===== src/rtl/decoder38_pkg.sv =====
// -----------------------------------------------------------------------------
// decoder38_pkg
// Shared types and helpers for the decoder38 family of blocks.
//   state_t   : scan controller state encoding (IDLE, BLANK, DRIVE)
//   ALL_OFF   : active-low 8-line output with every line inactive
//   onehot_n  : active-low one-hot decode of a 3-bit select
// -----------------------------------------------------------------------------
package decoder38_pkg;

    typedef enum logic [1:0] {
        IDLE  = 2'd0,
        BLANK = 2'd1,
        DRIVE = 2'd2
    } state_t;

    localparam logic [7:0] ALL_OFF = 8'hFF;

    // Active-low one-hot: exactly line 'sel' is pulled low.
    function automatic logic [7:0] onehot_n(input logic [2:0] sel);
        return ~(8'b0000_0001 << sel);
    endfunction

endpackage : decoder38_pkg


===== src/rtl/decoder38_next_pos.sv =====
// -----------------------------------------------------------------------------
// decoder38_next_pos
// Combinational rotate-priority finder. Returns the lowest set mask bit
// strictly above 'sel'; when there is none, the lowest set bit overall.
// Ports:
//   i_sel  [2:0] : current position
//   i_mask [7:0] : enabled positions
//   o_nxt  [2:0] : next enabled position (0 when mask is empty)
//   o_wrap       : next position is at or below the current one
//   o_any        : mask has at least one bit set
// -----------------------------------------------------------------------------
module decoder38_next_pos (
    input  logic [2:0] i_sel,
    input  logic [7:0] i_mask,
    output logic [2:0] o_nxt,
    output logic       o_wrap,
    output logic       o_any
);

    logic [2:0] w_above;
    logic       w_found_above;
    logic [2:0] w_lowest;

    // Scan from the top down so the last match seen is the lowest index.
    always_comb begin
        w_above       = 3'd0;
        w_found_above = 1'b0;
        w_lowest      = 3'd0;
        for (int i = 7; i >= 0; i--) begin
            if (i_mask[i]) begin
                w_lowest = 3'(i);
                if (3'(i) > i_sel) begin
                    w_above       = 3'(i);
                    w_found_above = 1'b1;
                end else begin
                    w_found_above = w_found_above;
                end
            end else begin
                w_lowest = w_lowest;
            end
        end
    end

    // Select above-match first, otherwise wrap to the lowest set bit.
    always_comb begin
        o_any = |i_mask;
        if (w_found_above) begin
            o_nxt = w_above;
        end else begin
            o_nxt = w_lowest;
        end
        // A single-bit mask returns to itself, which also counts as a wrap.
        if (o_any && (o_nxt <= i_sel)) begin
            o_wrap = 1'b1;
        end else begin
            o_wrap = 1'b0;
        end
    end

endmodule : decoder38_next_pos


===== src/rtl/decoder38_scan_ctrl.sv =====
// -----------------------------------------------------------------------------
// decoder38_scan_ctrl
// Time-multiplexed scan controller. Steps through the enabled positions of
// i_mask in ascending order, wrapping around; each position is preceded by
// BLANK_CYC all-off cycles and then driven for max(i_dwell,1) cycles.
// Ports:
//   i_clk    : clock, rising edge
//   i_rst    : synchronous active-high reset
//   i_en     : scan enable (level)
//   i_mask   : bit k enables position k
//   i_dwell  : drive cycles per position, 0 behaves as 1
//   o_sel    : current position index
//   o_y      : active-low one-hot output, 8'hFF while blanked/idle
//   o_blank  : high whenever o_y is 8'hFF
//   o_frame  : one-cycle pulse on the wrap transition
// -----------------------------------------------------------------------------
module decoder38_scan_ctrl
    import decoder38_pkg::*;
#(
    parameter int CNT_W     = 16,
    parameter int BLANK_CYC = 4
) (
    input  logic             i_clk,
    input  logic             i_rst,
    input  logic             i_en,
    input  logic [7:0]       i_mask,
    input  logic [CNT_W-1:0] i_dwell,
    output logic [2:0]       o_sel,
    output logic [7:0]       o_y,
    output logic             o_blank,
    output logic             o_frame
);

    localparam logic [CNT_W-1:0] CNT_ZERO   = {CNT_W{1'b0}};
    localparam logic [CNT_W-1:0] CNT_ONE    = {{(CNT_W-1){1'b0}}, 1'b1};
    localparam logic [CNT_W-1:0] BLANK_LOAD = CNT_W'(BLANK_CYC - 1);

    state_t           r_state;
    logic [CNT_W-1:0] r_cnt;
    logic [2:0]       r_sel;
    logic [7:0]       r_y;
    logic             r_blank;
    logic             r_frame;

    state_t           w_state_nxt;
    logic [CNT_W-1:0] w_cnt_nxt;
    logic [2:0]       w_sel_nxt;
    logic [7:0]       w_y_nxt;
    logic             w_blank_nxt;
    logic             w_frame_nxt;

    logic [2:0]       w_np_sel;
    logic [2:0]       w_np_nxt;
    logic             w_np_wrap;
    logic             w_np_any;
    logic [CNT_W-1:0] w_dwell_load;

    // From IDLE, searching above position 7 finds nothing, so the finder
    // falls back to the lowest set bit: one instance serves both cases.
    assign w_np_sel = (r_state == IDLE) ? 3'd7 : r_sel;

    decoder38_next_pos u_next_pos (
        .i_sel  (w_np_sel),
        .i_mask (i_mask),
        .o_nxt  (w_np_nxt),
        .o_wrap (w_np_wrap),
        .o_any  (w_np_any)
    );

    // Dwell of zero is promoted to a single drive cycle.
    always_comb begin
        if (i_dwell == CNT_ZERO) begin
            w_dwell_load = CNT_ZERO;
        end else begin
            w_dwell_load = i_dwell - CNT_ONE;
        end
    end

    // Next-state and next-output logic for the scan FSM.
    always_comb begin
        w_state_nxt = r_state;
        w_cnt_nxt   = r_cnt;
        w_sel_nxt   = r_sel;
        w_y_nxt     = r_y;
        w_blank_nxt = r_blank;
        w_frame_nxt = 1'b0;

        if (!i_en || !w_np_any) begin
            // Disable or empty mask abandons the scan from any state.
            w_state_nxt = IDLE;
            w_cnt_nxt   = CNT_ZERO;
            w_y_nxt     = ALL_OFF;
            w_blank_nxt = 1'b1;
        end else begin
            case (r_state)
                IDLE: begin
                    w_state_nxt = BLANK;
                    w_sel_nxt   = w_np_nxt;
                    w_cnt_nxt   = BLANK_LOAD;
                    w_y_nxt     = ALL_OFF;
                    w_blank_nxt = 1'b1;
                end
                BLANK: begin
                    if (r_cnt == CNT_ZERO) begin
                        w_state_nxt = DRIVE;
                        w_cnt_nxt   = w_dwell_load;
                        w_y_nxt     = onehot_n(r_sel);
                        w_blank_nxt = 1'b0;
                    end else begin
                        w_cnt_nxt   = r_cnt - CNT_ONE;
                    end
                end
                DRIVE: begin
                    // Losing the current mask bit ends the dwell immediately.
                    if ((r_cnt == CNT_ZERO) || !i_mask[r_sel]) begin
                        w_state_nxt = BLANK;
                        w_sel_nxt   = w_np_nxt;
                        w_frame_nxt = w_np_wrap;
                        w_cnt_nxt   = BLANK_LOAD;
                        w_y_nxt     = ALL_OFF;
                        w_blank_nxt = 1'b1;
                    end else begin
                        w_cnt_nxt   = r_cnt - CNT_ONE;
                    end
                end
                default: begin
                    w_state_nxt = IDLE;
                    w_cnt_nxt   = CNT_ZERO;
                    w_y_nxt     = ALL_OFF;
                    w_blank_nxt = 1'b1;
                end
            endcase
        end
    end

    // State and output registers with synchronous reset.
    always_ff @(posedge i_clk) begin
        if (i_rst) begin
            r_state <= IDLE;
            r_cnt   <= CNT_ZERO;
            r_sel   <= 3'd0;
            r_y     <= ALL_OFF;
            r_blank <= 1'b1;
            r_frame <= 1'b0;
        end else begin
            r_state <= w_state_nxt;
            r_cnt   <= w_cnt_nxt;
            r_sel   <= w_sel_nxt;
            r_y     <= w_y_nxt;
            r_blank <= w_blank_nxt;
            r_frame <= w_frame_nxt;
        end
    end

    assign o_sel   = r_sel;
    assign o_y     = r_y;
    assign o_blank = r_blank;
    assign o_frame = r_frame;

endmodule : decoder38_scan_ctrl

===== config.mk =====
export PLATFORM = ihp-sg13g2
export DESIGN_NAME = decoder38_scan_ctrl
export DESIGN_NICKNAME = d
export VERILOG_FILES = /design/src/rtl/decoder38_pkg.sv /design/src/rtl/decoder38_next_pos.sv /design/src/rtl/decoder38_scan_ctrl.sv
export SDC_FILE = /design/constraint.sdc
export NUM_CORES = 1
export LEC_CHECK = 0
export BUFFER_PORTS_ARGS = -buffer_cell sg13g2_buf_2
export CAP_MARGIN = 20
export CORE_AREA = 18 18 110 113
export CTS_BUF_LIST = sg13g2_buf_16
export DETAILED_ROUTE_END_ITERATION = 12
export DIE_AREA = 0 0 128 131
export MAX_ROUTING_LAYER = Metal4
export PLACE_DENSITY = 0.71
export SKIP_CTS_REPAIR_TIMING = 1
export SYNTH_ARGS = -nofsm -noshare
export SYNTH_HDL_FRONTEND = slang
export SYNTH_SLANG_ARGS = --single-unit
export TNS_END_PERCENT = 10

===== constraint.sdc =====
create_clock -name i_clk -period 2 [get_ports i_clk]
set_input_delay 0.5 -clock i_clk [delete_from_list [all_inputs] [get_ports i_clk]]
set_output_delay 0.5 -clock i_clk [all_outputs]
set_load 0.02 [all_outputs]

# Word-level counts from Yosys, hierarchy flattened
# Cells that the tools add are included.
# Widths: inputs -> output; s select.
dict set report totals {
  output_inout_bits 13
  in_bits 27
  elab_cells 97
  ff_bits 31
}
dict set report classes {
  addsub 2
  reduce_logical 15
  bitwise 4
  n_mux 56
  shift 1
  n_eq_ne 4
  magnitude_cmp 9
}
# cell count
set ops {}
lappend ops {{$mux 3} 25}
lappend ops {{$mux 16} 3}
lappend ops {{$pmux 16 s3} 1}
lappend ops {{$logic_not 16->1} 2}
lappend ops {{$sub 16x1->16 const B} 2}
lappend ops {{$mux 1} 18}
lappend ops {{$mux 8} 2}
lappend ops {{$pmux 8 s2} 1}
lappend ops {{$gt 3x3->1 const A} 4}
lappend ops {{$not 8->8} 1}
lappend ops {{$reduce_or 8->1} 1}
lappend ops {{$shl 1x3->8 const A} 1}
lappend ops {{$gt 2x3->1 const A} 2}
lappend ops {{$pmux 2 s3} 1}
lappend ops {{$pmux 3 s2} 1}
lappend ops {{$lt 3x4->1 const B} 1}
lappend ops {{$mux 2} 2}
lappend ops {{$ne 2x2->1 const B} 2}
lappend ops {{$reduce_or 4->1} 1}
lappend ops {{$bmux 1 s3} 1}
lappend ops {{$gt 1x3->1 const A} 1}
lappend ops {{$le 3x3->1} 1}
lappend ops {{$logic_not 1->1} 3}
lappend ops {{$not 1->1} 3}
lappend ops {{other kinds (10)} 11}

# Longest topological paths before layout
# Gate-level depths: netlist (run 1).
dict set report logic_depth {
  ltp_word 21
  depth_mapped 9
  mapped_depth_nobuf 6
}

# By module
# From an unflattened synthesis (run 1), not the netlist that was laid out.
dict set report hier_totals {
  hier_cells 270
  hier_area_um2 3978.9
}
# module cells_per_inst area_each_um2 seq_area_each_um2 n_inst
set by_module_without_submodules {}
lappend by_module_without_submodules {decoder38_scan_ctrl 216 3467.3 1518.7 1}
lappend by_module_without_submodules {decoder38_next_pos 54 511.6 0.0 1}

# Least setup slack after synthesis (run 1)
# No wires, ideal clock.
dict set report synth_path {
  kind {in2reg}
  from {in i_mask[1]}
  to {reg r_cnt[8]}
  t_arrival_ns 1.375
  n_path_buf 2
  required_ns 1.872
  slack_ns 0.497
  stages 8
  setup_ns 0.128
  path_cell_list {nor2b_2 nor3_1 nor4_2 a21o_1 buf_2 buf_1 nand3_1 o21ai_1}
}
dict set report synth_via {
  elab_chain_len 6
  word_cells_on_any_way 10
  cone_classes {4 x mux; 6 x reduce/logical}
}
# item line_no
set synth_lines {}
lappend synth_lines {{start, declared} decoder38_scan_ctrl.sv:26} ;# input logic [7:0] i_mask,
lappend synth_lines {{$bmux 1 s3} decoder38_scan_ctrl.sv:115} ;# if ((r_cnt == CNT_ZERO) || !i_mask[r_sel]) begin
lappend synth_lines {{$mux 1 (not written as such)} decoder38_scan_ctrl.sv:115}
lappend synth_lines {{$logic_not 1->1} decoder38_scan_ctrl.sv:115}
lappend synth_lines {{$logic_or 1x1->1} decoder38_scan_ctrl.sv:115}
lappend synth_lines {{$mux 16} decoder38_scan_ctrl.sv:115}
lappend synth_lines {{$pmux 16 s3} decoder38_scan_ctrl.sv:95} ;# case (r_state)
lappend synth_lines {{end signal, assigned} decoder38_scan_ctrl.sv:147} ;# r_cnt <= w_cnt_nxt;
lappend synth_lines {{end, declared} decoder38_scan_ctrl.sv:39} ;# logic [CNT_W-1:0] r_cnt;
# Parallel ways exist; a longest one is shown, timed or not. The select of a mux whose other input is x is not followed.
# A chain may end at the register's enable or synchronous reset.

# Final worst setup path (run 1)
dict set report layout_path {
  from {in i_dwell[0]}
  to {reg r_cnt[8]}
}
dict set report layout_via {
  elab_chain_len 4
  word_cells_on_any_way 5
  cone_classes {1 x add/sub; 3 x mux; 1 x reduce/logical}
}
# item line_no
set layout_lines {}
lappend layout_lines {{start, declared} decoder38_scan_ctrl.sv:27} ;# input logic [CNT_W-1:0] i_dwell,
lappend layout_lines {{$sub 16x1->16 / $logic_not 16->1 (equally long branches)} {decoder38_scan_ctrl.sv:75, decoder38_scan_ctrl.sv:72}}
lappend layout_lines {{$mux 16 (*)} decoder38_scan_ctrl.sv:72} ;# if (i_dwell == CNT_ZERO) begin
lappend layout_lines {{$mux 16 (*)} decoder38_scan_ctrl.sv:104} ;# if (r_cnt == CNT_ZERO) begin
lappend layout_lines {{$pmux 16 s3 (*)} decoder38_scan_ctrl.sv:95}
# Every way passes the cells marked *; elsewhere a longest branch is shown, timed or not.

==> results.yml, run 1 <==
cts:
  cts_htree_levels: 3
  cts_buffers: 9
  cts_sinks: 31
  cts.path.max_buffers: 2
  cts_root_buffer: "buf_16"
  clock_latency_ns: 0.16
  clk_pin_slew_ns: 0.02
  cts_tree: "built"
floorplanning:
  dieArea_sq_um: 16800
  num_tap_cells: 0
  die_w_microns: 128
  initial_core_util: 0.490
  coreArea_sq_um: 8320
  die_h_microns: 131
  num_rows: 24
  ioPinCount: 40
sta:
  fmax_mhz: 598
  min_period_over_period: 0.836
  finalCriticalPeriod_ns: 1.67
  setup_tns_ns: 0
  finalHoldViolCount: 0
  drv_slew: 0
  slew_headroom: 0.869
  worstMarginPinSlew_ns: 0.329
  holdWs_ns: 0.326
  clock_skew_ns: 0.00213
  setup_viol: 0
  drv_fanout: 0
  rsz0062_at_grt: "no"
layout:
  layout-drive-gt1-share: 0.147
  final_util: 0.609
  area_growth_pct: 24.3
  fin_nets: 401
  diodes: 0
  stdcell_count: 373
logic_synthesis:
  seq_area_frac_synth: 0.373
  ys.flop_type: "dfrbpq_1"
  synth_compound_area_frac: 0.172
  yosys.area_share.xor_xnor: 0.0677
  netlist_instances: 288
  yosysUniqueCellTypes: 32
  avgSynthCellArea_sq_um: 14.1
  muxShareOfSynthArea: 0.0178
  ys.warnings.count: 1
  synthSimpleGateAreaFrac: 0.318
  synth-seq-cells: 31
  synth_comb_area_leader: "simple AND/OR/NAND/NOR gates"
  syn-cell-area_sq_um: 4080
placed_design:
  port_buffers: 39
  place_congestion: 0.626
  place_hpwl_mm: 6.08
  dp.cells: 363
run_status:
  status: "complete, no violations"
grt:
  antenna_found_initial: 0
  grt.total_usage: 0.0909
  grt_max_degree: 9
  grt_overflow: 0
  grt_first_pass_wirelength_mm: 12.5
  grt_pass1_vias: 2206
critical_path:
  max_stage_delay_ns: 0.28
  worst-setup-path-type: "in -> reg"
  critical_path.startpoint: "i_dwell[0]"
  path_max_fanout: 8
  crit_top_cell: "buf_2"
  cp.arrival_ns: 1.71
  path_cells: "buf_2 > nor4_2 > nand2_1 > nor4_1 > or4_1 > buf_2 > o21ai_1"
  cp.required_ns: 2.04
  critPathSlowestCell: "nor4_1"
  path_delay_family: "simple AND/OR/NAND/NOR gates"
  start_kind: "input port"
  setup.worst_path.end_class: "flip-flop"
  cp_num_buf_inv: 2
  r2r-start: "r_cnt[5]"
run:
  maxCapViolations: 0
route:
  drc: 0
  vias: 2183
  first_iter_violations: 120
  wl_per_cell_microns: 20.5
  ant_nets: 0
  routed_wl_mm: 7.66
  drtPass1Iterations: 4
  viasPerCell: 5.85
worst_hold_path:
  worstHoldPathType: "reg -> reg"
  holdCritStartpoint: "r_cnt[15]"
power_and_ir_drop:
  p_leak_uw: 0.233
  total_power_uw: 2110
  cellPowerDensity_nw_per_um2: 416
  ir_drop_v: 0.00277
-- worst reg2reg max path: stages (launching register included) --
cell,delay (ns)
dfrbpq_1,0.20
nor4_1,0.32
and3_1,0.23
nand2_2,0.10
or4_1,0.33
buf_2,0.15
o21ai_1,0.09
-- synthesized netlist by cell type (3+ instances only) --
library cell  instances  area, sq um
or2_1                 5         45.4
xnor2_1               9          131
nor2_1               21          152
inv_1                11         59.9
nand2_1              12         87.1
nor2b_1              10         90.7
nor4_2                3         65.3
nand3_1              19          172
nand2b_1             13          118
o21ai_1              37          336
xor2_1               10          145
a221oi_1              3         43.5
a21oi_1              24          218
dfrbpq_1             31         1520
or4_1                 6         87.1
nand3b_1              3         38.1
nor3_1               12          109
or3_1                 4         50.8
and2_1               10         90.7
a21o_1                4         50.8
nor4_1               13          142
buf_1                10         72.6
mux2_1                4         72.6
a22oi_1               5         54.2
-- through the flow --
stage,setup WS [ns],instance area (sq um)
after floorplan,0.497,4290
after global placement,0.123,4650
after detailed placement,0.142,4650
after CTS,0.315,5070
after global routing,0.155,5070
final,0.328,5070
-- metal layers --
metal | vias up | share of wire | GRT usage | wire length (microns)
Metal1 | 1190 | - | - | -
Metal2 | 953 | 0.53 | 0.160 | 4030
Metal3 | 40 | 0.45 | 0.107 | 3460
Metal4 | 0 | 0.022 | 0.000823 | 165
Metal5 | - | 0 | - | 0
-- sequential cells by signal, indices dropped and copies added (netlist names) --
name,flops
o_blank,1
r_cnt,16
o_frame,1
o_sel,3
o_y,8
r_state,2
-- worst paths after layout --
| check | endpoint | slack [ns] | cells after the start |
|---|---|---|---|
| min reg2reg | r_cnt[15] | 0.33 | 2 |
| max reg2reg | r_cnt[8] | 0.44 | 6 |
| max | r_cnt[8] | 0.33 | 7 |
| min | r_cnt[15] | 0.33 | 2 |
-- power by group --
group	total, uW	internal [uW]	switching, uW
sequential	874	852	22.1
combinational	356	144	213
clock	875	653	222
total	2110	1650	457
-- cells in the final DEF (no fill, tap or decap), drive strengths merged, types with 6 or more instances in the layout --
cell type and count:
inv 12, nand2b 13, and2 10, a21oi 24, nor2b 11, xor2 10, nor3 12, nand2 13
nor2 21, or4 6, nor4 16, o21ai 37, nand3 19, xnor2 9, buf 68, dfrbpq 31
tiehi 31
-- area by class of cell --
cell class,instances,area [sq um]
repair buffers,59,503
clock buffers,9,408
multi-input cells,231,2350
tie cells,31,225
fillers,452,3250
flip-flops and latches,31,1520
inverters,11,59.9
clock inverters,1,5.44
-- kinds of logic (layout without fill, tap and decap cells) --
logic type / Yosys count / after routing
XOR/XNOR: 19 / 19
AO/OA/AOI/OAI: 73 / 73
flip-flops: 31 / 31
buffers and inverters: 25 / 80
AND/OR/NAND/NOR: 135 / 135
other: 1 / 31
multiplexers: 4 / 4
Note: power is estimated with default switching activity, not from simulation.
==> run 2, diff against run 1 <==
--- a/config.mk
+++ b/config.mk
@@ -5,14 +5,15 @@
 export SDC_FILE = /design/constraint.sdc
 export NUM_CORES = 1
 export LEC_CHECK = 0
+export ABC_AREA = 1
 export BUFFER_PORTS_ARGS = -buffer_cell sg13g2_buf_2
 export CAP_MARGIN = 20
-export CORE_AREA = 18 18 110 113
+export CORE_AREA = 18 18 106 109
 export CTS_BUF_LIST = sg13g2_buf_16
 export DETAILED_ROUTE_END_ITERATION = 12
-export DIE_AREA = 0 0 128 131
+export DIE_AREA = 0 0 124 127
 export MAX_ROUTING_LAYER = Metal4
-export PLACE_DENSITY = 0.71
+export PLACE_DENSITY = 0.75
 export SKIP_CTS_REPAIR_TIMING = 1
 export SYNTH_ARGS = -nofsm -noshare
 export SYNTH_HDL_FRONTEND = slang
==> constraint.sdc (replaced) <==
create_clock -name i_clk -period 1.5 [get_ports i_clk]
set_input_delay 0.375 -clock i_clk [delete_from_list [all_inputs] [get_ports i_clk]]
set_output_delay 0.375 -clock i_clk [all_outputs]
set_load 0.02 [all_outputs]
==> results.yml, run 2 <==
floorplanning:
  coreArea_sq_um: 7600
  die_h_microns: 127
  die_w_microns: 124
  initial_core_util: 0.496
  num_tap_cells: 0
  num_rows: 23
  dieArea_sq_um: 15700
  ioPinCount: 40
logic_synthesis:
  yosysMostFrequentCell: "nand2_1"
  synth_area_leaders: "dfrbpq_1 40%, nand2_1 11%, a21oi_1 6.7%"
  syn-cell-area_sq_um: 3770
  ys_top_cells_by_count: "55 x nand2_1, 39 x inv_1, 31 x dfrbpq_1, 28 x a21oi_1"
  synth-seq-cells: 31
  ys.warnings.count: 1
  yosysTopAreaCell: "dfrbpq_1"
  ys.flop_type: "dfrbpq_1"
  netlist_instances: 292
  avgSynthCellArea_sq_um: 12.9
  yosysUniqueCellTypes: 28
  seq_area_frac_synth: 0.403
  yosys.area.top_type_share: 0.403
grt:
  grt_first_pass_wirelength_mm: 11.8
  grt.total_usage: 0.0943
  grtUsagemetal3: 0.0986
  top_usage_layer: "Metal2"
  metal2_usage: 0.183
  grt_pass1_vias: 2095
  grt_max_degree: 9
  antenna_found_initial: 0
  use_metal4: 0
  grt_overflow: 0
layout:
  stdcell_count: 419
  final_util: 0.692
  mostFrequentLayoutCells: "47 x nand2_1, 44 x buf_2, 40 x inv_1, 40 x buf_1, 31 x tiehi"
  area_growth_pct: 39.5
  layout-drive-gt1-share: 0.215
  largest_reg_flops: 16
  final_common_cell: "nand2_1"
  fin_nets: 447
  diodes: 0
  largest-register: "r_cnt"
worst_hold_path:
  worstHoldPathType: "reg -> reg"
cts:
  cts_htree_levels: 3
  cts.path.max_buffers: 2
  clock_latency_ns: 0.16
  clk_pin_slew_ns: 0.02
  cts_sinks: 31
  cts_root_buffer: "buf_16"
  cts_buffers: 9
  cts_tree: "built"
route:
  drtPass1Iterations: 4
  viasPerCell: 4.97
  first_iter_violations: 114
  vias: 2083
  wl_per_cell_microns: 17.5
  ant_nets: 0
  routed_wl_mm: 7.32
  drc: 0
power_and_ir_drop:
  ir_drop_v: 0.00388
  p_leak_uw: 0.181
  total_power_uw: 2780
  cellPowerDensity_nw_per_um2: 528
critical_path:
  path_delay_family: "simple AND/OR/NAND/NOR gates"
  start_kind: "flip-flop"
  ff2ff_path_depth: 13
  worstSetupPathDepth: 13
  worst-setup-path-type: "reg -> reg"
  crit_top_cell: "nand3_1"
  critical_path.startpoint: "r_cnt[0]"
  cp.arrival_ns: 1.81
  rr_endpoint: "r_cnt[14]"
  r2r_slack_ns: -0.28
  cp_num_buf_inv: 1
  cp.required_ns: 1.53
  critPathSlowestCell: "nand3_1"
  setup.worst_path.end_class: "flip-flop"
  r2r-start: "r_cnt[0]"
  max_stage_delay_ns: 0.19
  path_cells: "nor2_2 > nand3_1 > nor3_2 > nand3_1 > nor3_2 > nand3_1 > nor3_2 > nand3_1 > nor2_2 > and2_2 > buf_8 > nand2_1 > a21oi_1"
  critPathCapture: "r_cnt[14]"
  path_max_fanout: 4
sta:
  finalCriticalPeriod_ns: 1.78
  finalHoldViolCount: 0
  drv_fanout: 0
  worstMarginPinSlew_ns: 0.277
  rsz0062_at_grt: "yes"
  drv_slew: 0
  slew_headroom: 0.889
  setup_tns_ns: -6.95
  clock_skew_ns: 0.00294
  min_period_over_period: 1.18
  fmax_mhz: 563
  setup_viol: 31
  setup_ws_ns: -0.275
  holdWs_ns: 0.304
placed_design:
  port_buffers: 39
  place_congestion: 0.578
  dp.cells: 406
  place_hpwl_mm: 6.02
run_status:
  violations: "negative setup slack"
  status: "finished with violations"
run:
  maxCapViolations: 0
## run 2: worst min path at each step
stage          startpoint  endpoint  depth (start not counted)
2_1_floorplan  r_state[0]   o_frame                          1
3_3_place_gp      o_blank   o_blank                          2
3_5_place_dp      o_blank   o_blank                          2
4_1_cts           o_blank   o_blank                          2
5_1_grt           o_blank   o_blank                          2
6_report          o_blank   o_blank                          2
## run 2: power breakdown
group / total [uW] / internal, uW / switching [uW]
Combinational: 455 / 194 / 261
Sequential: 1160 / 1140 / 18.7
Clock: 1160 / 870 / 290
## run 2: kinds of logic after synthesis
family                 Yosys count  synth area share
buffers and inverters           44            0.0713
AND/OR/NAND/NOR                142             0.319
XOR/XNOR                        15            0.0578
flip-flops                      31             0.403
other                            1           0.00193
AO/OA/AOI/OAI                   59             0.147
## run 2: area by class of cell
cell class / instances / area (sq um)
multi-input combinational: 216 / 2060
clock buffer: 9 / 408
sequential: 31 / 1520
inverter: 40 / 220
clock inverter: 1 / 5.44
tie: 31 / 225
timing repair buffer: 91 / 818
fill: 380 / 2340
## run 2: per-layer routing
metal	wire length, microns	vias up
Metal5	0	-
Metal3	2840	35
Metal2	4310	850
Metal4	168	0
Metal1	-	1198
## run 2: through the flow
stage | cell area (sq um) | setup slack [ns]
3_3_place_gp | 4730 | -0.332
5_1_grt | 5260 | -0.470
6_report | 5260 | -0.275
3_5_place_dp | 4730 | -0.395
2_1_floorplan | 4010 | -0.469
4_1_cts | 5150 | -0.329
## run 2: worst reg2reg max path, stage delays in order, from the launching register on
cell and delay (ns):
dfrbpq_2 0.18, nor2_2 0.06, nand3_1 0.12, nor3_2 0.12
nand3_1 0.19, nor3_2 0.11, nand3_1 0.12, nor3_2 0.11
nand3_1 0.18, nor2_2 0.10, and2_2 0.15, buf_8 0.08
nand2_1 0.05, a21oi_1 0.07
==> run 3, diff against run 2 <==
--- a/config.mk
+++ b/config.mk
@@ -8,12 +8,14 @@
 export ABC_AREA = 1
 export BUFFER_PORTS_ARGS = -buffer_cell sg13g2_buf_2
 export CAP_MARGIN = 20
-export CORE_AREA = 18 18 106 109
+export CELL_PAD_IN_SITES_DETAIL_PLACEMENT = 0
+export CELL_PAD_IN_SITES_GLOBAL_PLACEMENT = 1
+export CORE_AREA = 18 18 118 121
 export CTS_BUF_LIST = sg13g2_buf_16
 export DETAILED_ROUTE_END_ITERATION = 12
-export DIE_AREA = 0 0 124 127
+export DIE_AREA = 0 0 136 139
 export MAX_ROUTING_LAYER = Metal4
-export PLACE_DENSITY = 0.75
+export PLACE_DENSITY_LB_ADDON = 0.1
 export SKIP_CTS_REPAIR_TIMING = 1
 export SYNTH_ARGS = -nofsm -noshare
 export SYNTH_HDL_FRONTEND = slang
==> constraint.sdc (replaced) <==
create_clock -name i_clk -period 1.5 [get_ports i_clk]
set_input_delay 0.375 -clock i_clk [delete_from_list [all_inputs] [get_ports i_clk]]
set_output_delay 0.375 -clock i_clk [all_outputs]
set_load 0.005 [all_outputs]
==> results.yml, run 3 (synthesized netlist as in run 2, its figures left out) <==
run_status:
  status: "finished with violations"
  violations: "negative setup slack"
sta:
  slew_headroom: 0.925
  drv_slew: 0
  finalCriticalPeriod_ns: 1.85
  setup_viol: 31
  clock_skew_ns: 0.00316
  setup_tns_ns: -9.58
  min_period_over_period: 1.24
  rsz0062_at_grt: "yes"
  setup_ws_ns: -0.355
  finalHoldViolCount: 0
  fmax_mhz: 539
  drv_fanout: 0
  worstMarginPinSlew_ns: 0.188
critical_path:
  path_cells: "nor2_2 > nand3_1 > nor3_2 > nand3_1 > nor3_2 > nand3_1 > nor3_2 > nand3_1 > buf_4 > nand2_2 > nand3_1 > buf_4 > nand2_2 > nand2_2 > nor2_2"
  crit_top_cell: "nand3_1"
  setup.worst_path.end_class: "flip-flop"
  start_kind: "flip-flop"
  worst-setup-path-type: "reg -> reg"
  cp.required_ns: 1.54
  cp.arrival_ns: 1.89
  path_max_fanout: 6
  critPathSlowestCell: "dfrbpq_2"
  max_stage_delay_ns: 0.18
  path_delay_family: "simple AND/OR/NAND/NOR gates"
  cp_num_buf_inv: 2
floorplanning:
  ioPinCount: 40
  dieArea_sq_um: 18900
  die_h_microns: 139
  num_rows: 27
  initial_core_util: 0.372
  num_tap_cells: 0
  coreArea_sq_um: 10100
  die_w_microns: 136
route:
  dr_wl_metal3_mm: 3.67
  routed.top_layer: "Metal4"
  dr_wl_metal4_microns: 63
  ant_nets: 0
  wl_metal2_mm: 4.04
  drtPass1Iterations: 4
  routed_wl_mm: 7.78
  viasPerCell: 4.94
  drc: 0
  first_iter_violations: 76
  wl_per_cell_microns: 18.1
  vias: 2121
layout:
  mostFrequentLayoutCells: "49 x buf_1, 43 x buf_2, 40 x inv_1"
  final_util: 0.536
  stdcell_count: 429
  area_growth_pct: 44.2
  fill_cells: 630
  layout-drive-gt1-share: 0.256
  fin_nets: 457
  final_common_cell: "buf_1"
  diodes: 0
  largest_reg_flops: 16
  register_area_sq_um: 1520
  largest-register: "r_cnt"
  multiInputGateArea_sq_um: 2130
grt:
  grt_pass1_vias: 2300
  grt_max_degree: 9
  grt_overflow: 0
  grt_first_pass_wirelength_mm: 12.5
  grt.total_usage: 0.0807
  antenna_found_initial: 0
cts:
  cts_htree_levels: 3
  cts_root_buffer: "buf_16"
  clock_latency_ns: 0.16
  cts_buffers: 9
  clk_pin_slew_ns: 0.02
  cts.path.max_buffers: 2
  cts_sinks: 31
  cts_tree: "built"
placed_design:
  pre_cts_ws_ns: -0.480
  dp.cells: 414
  place_hpwl_mm: 6.25
  place_congestion: 0.583
  port_buffers: 39
power_and_ir_drop:
  ir_drop_v: 0.00977
  cellPowerDensity_nw_per_um2: 522
  p_leak_uw: 0.319
run:
  maxCapViolations: 0
worst_hold_path:
  worstHoldPathType: "reg -> reg"
-- run 3: where the power goes --
part           internal (uW)  switching (uW)
logic                    221             268
clock network            871             313
registers               1140            20.6
-- run 3: routing by layer --
layer,GRT usage,vias up
Metal5,-,-
Metal4,0,0
Metal3,0.105,10
Metal2,0.132,896
Metal1,-,1215
-- run 3: per-stage QoR --
step | total power [uW] | instance area [sq um] | hold WS (ns)
floorplan | 1420 | 4010 | 0.280
global placement | 1600 | 4820 | 0.298
detailed placement | 1600 | 4820 | 0.292
CTS | 2800 | 5230 | 0.299
global route | 2950 | 5430 | 0.309
finish | 2840 | 5430 | 0.293
-- run 3: path summary, 6_finish.rpt --
check | start | endpoint | slack [ns] | depth (start not counted)
setup / recovery | r_cnt[1] | o_sel[2] | -0.35 | 15
hold / removal | o_blank | o_blank | 0.29 | 2
setup reg to reg | r_cnt[1] | o_sel[2] | -0.35 | 15
hold reg to reg | o_blank | o_blank | 0.29 | 2
-- run 3: layout make-up --
cell class / instances / share of cell area
multi-input combinational: 216 / 0.391
sequential: 31 / 0.280
timing repair buffer: 101 / 0.170
clock buffer: 9 / 0.0752
tie: 31 / 0.0414
inverter: 40 / 0.0411
clock inverter: 1 / 0.00100
-- run 3: worst reg2reg max path, delay by kind of cell, from the launching register on --
kind	cells	stage delay [ns]
buffers and inverters	2	0.21
flip-flops	1	0.18
AND/OR/NAND/NOR	13	1.34
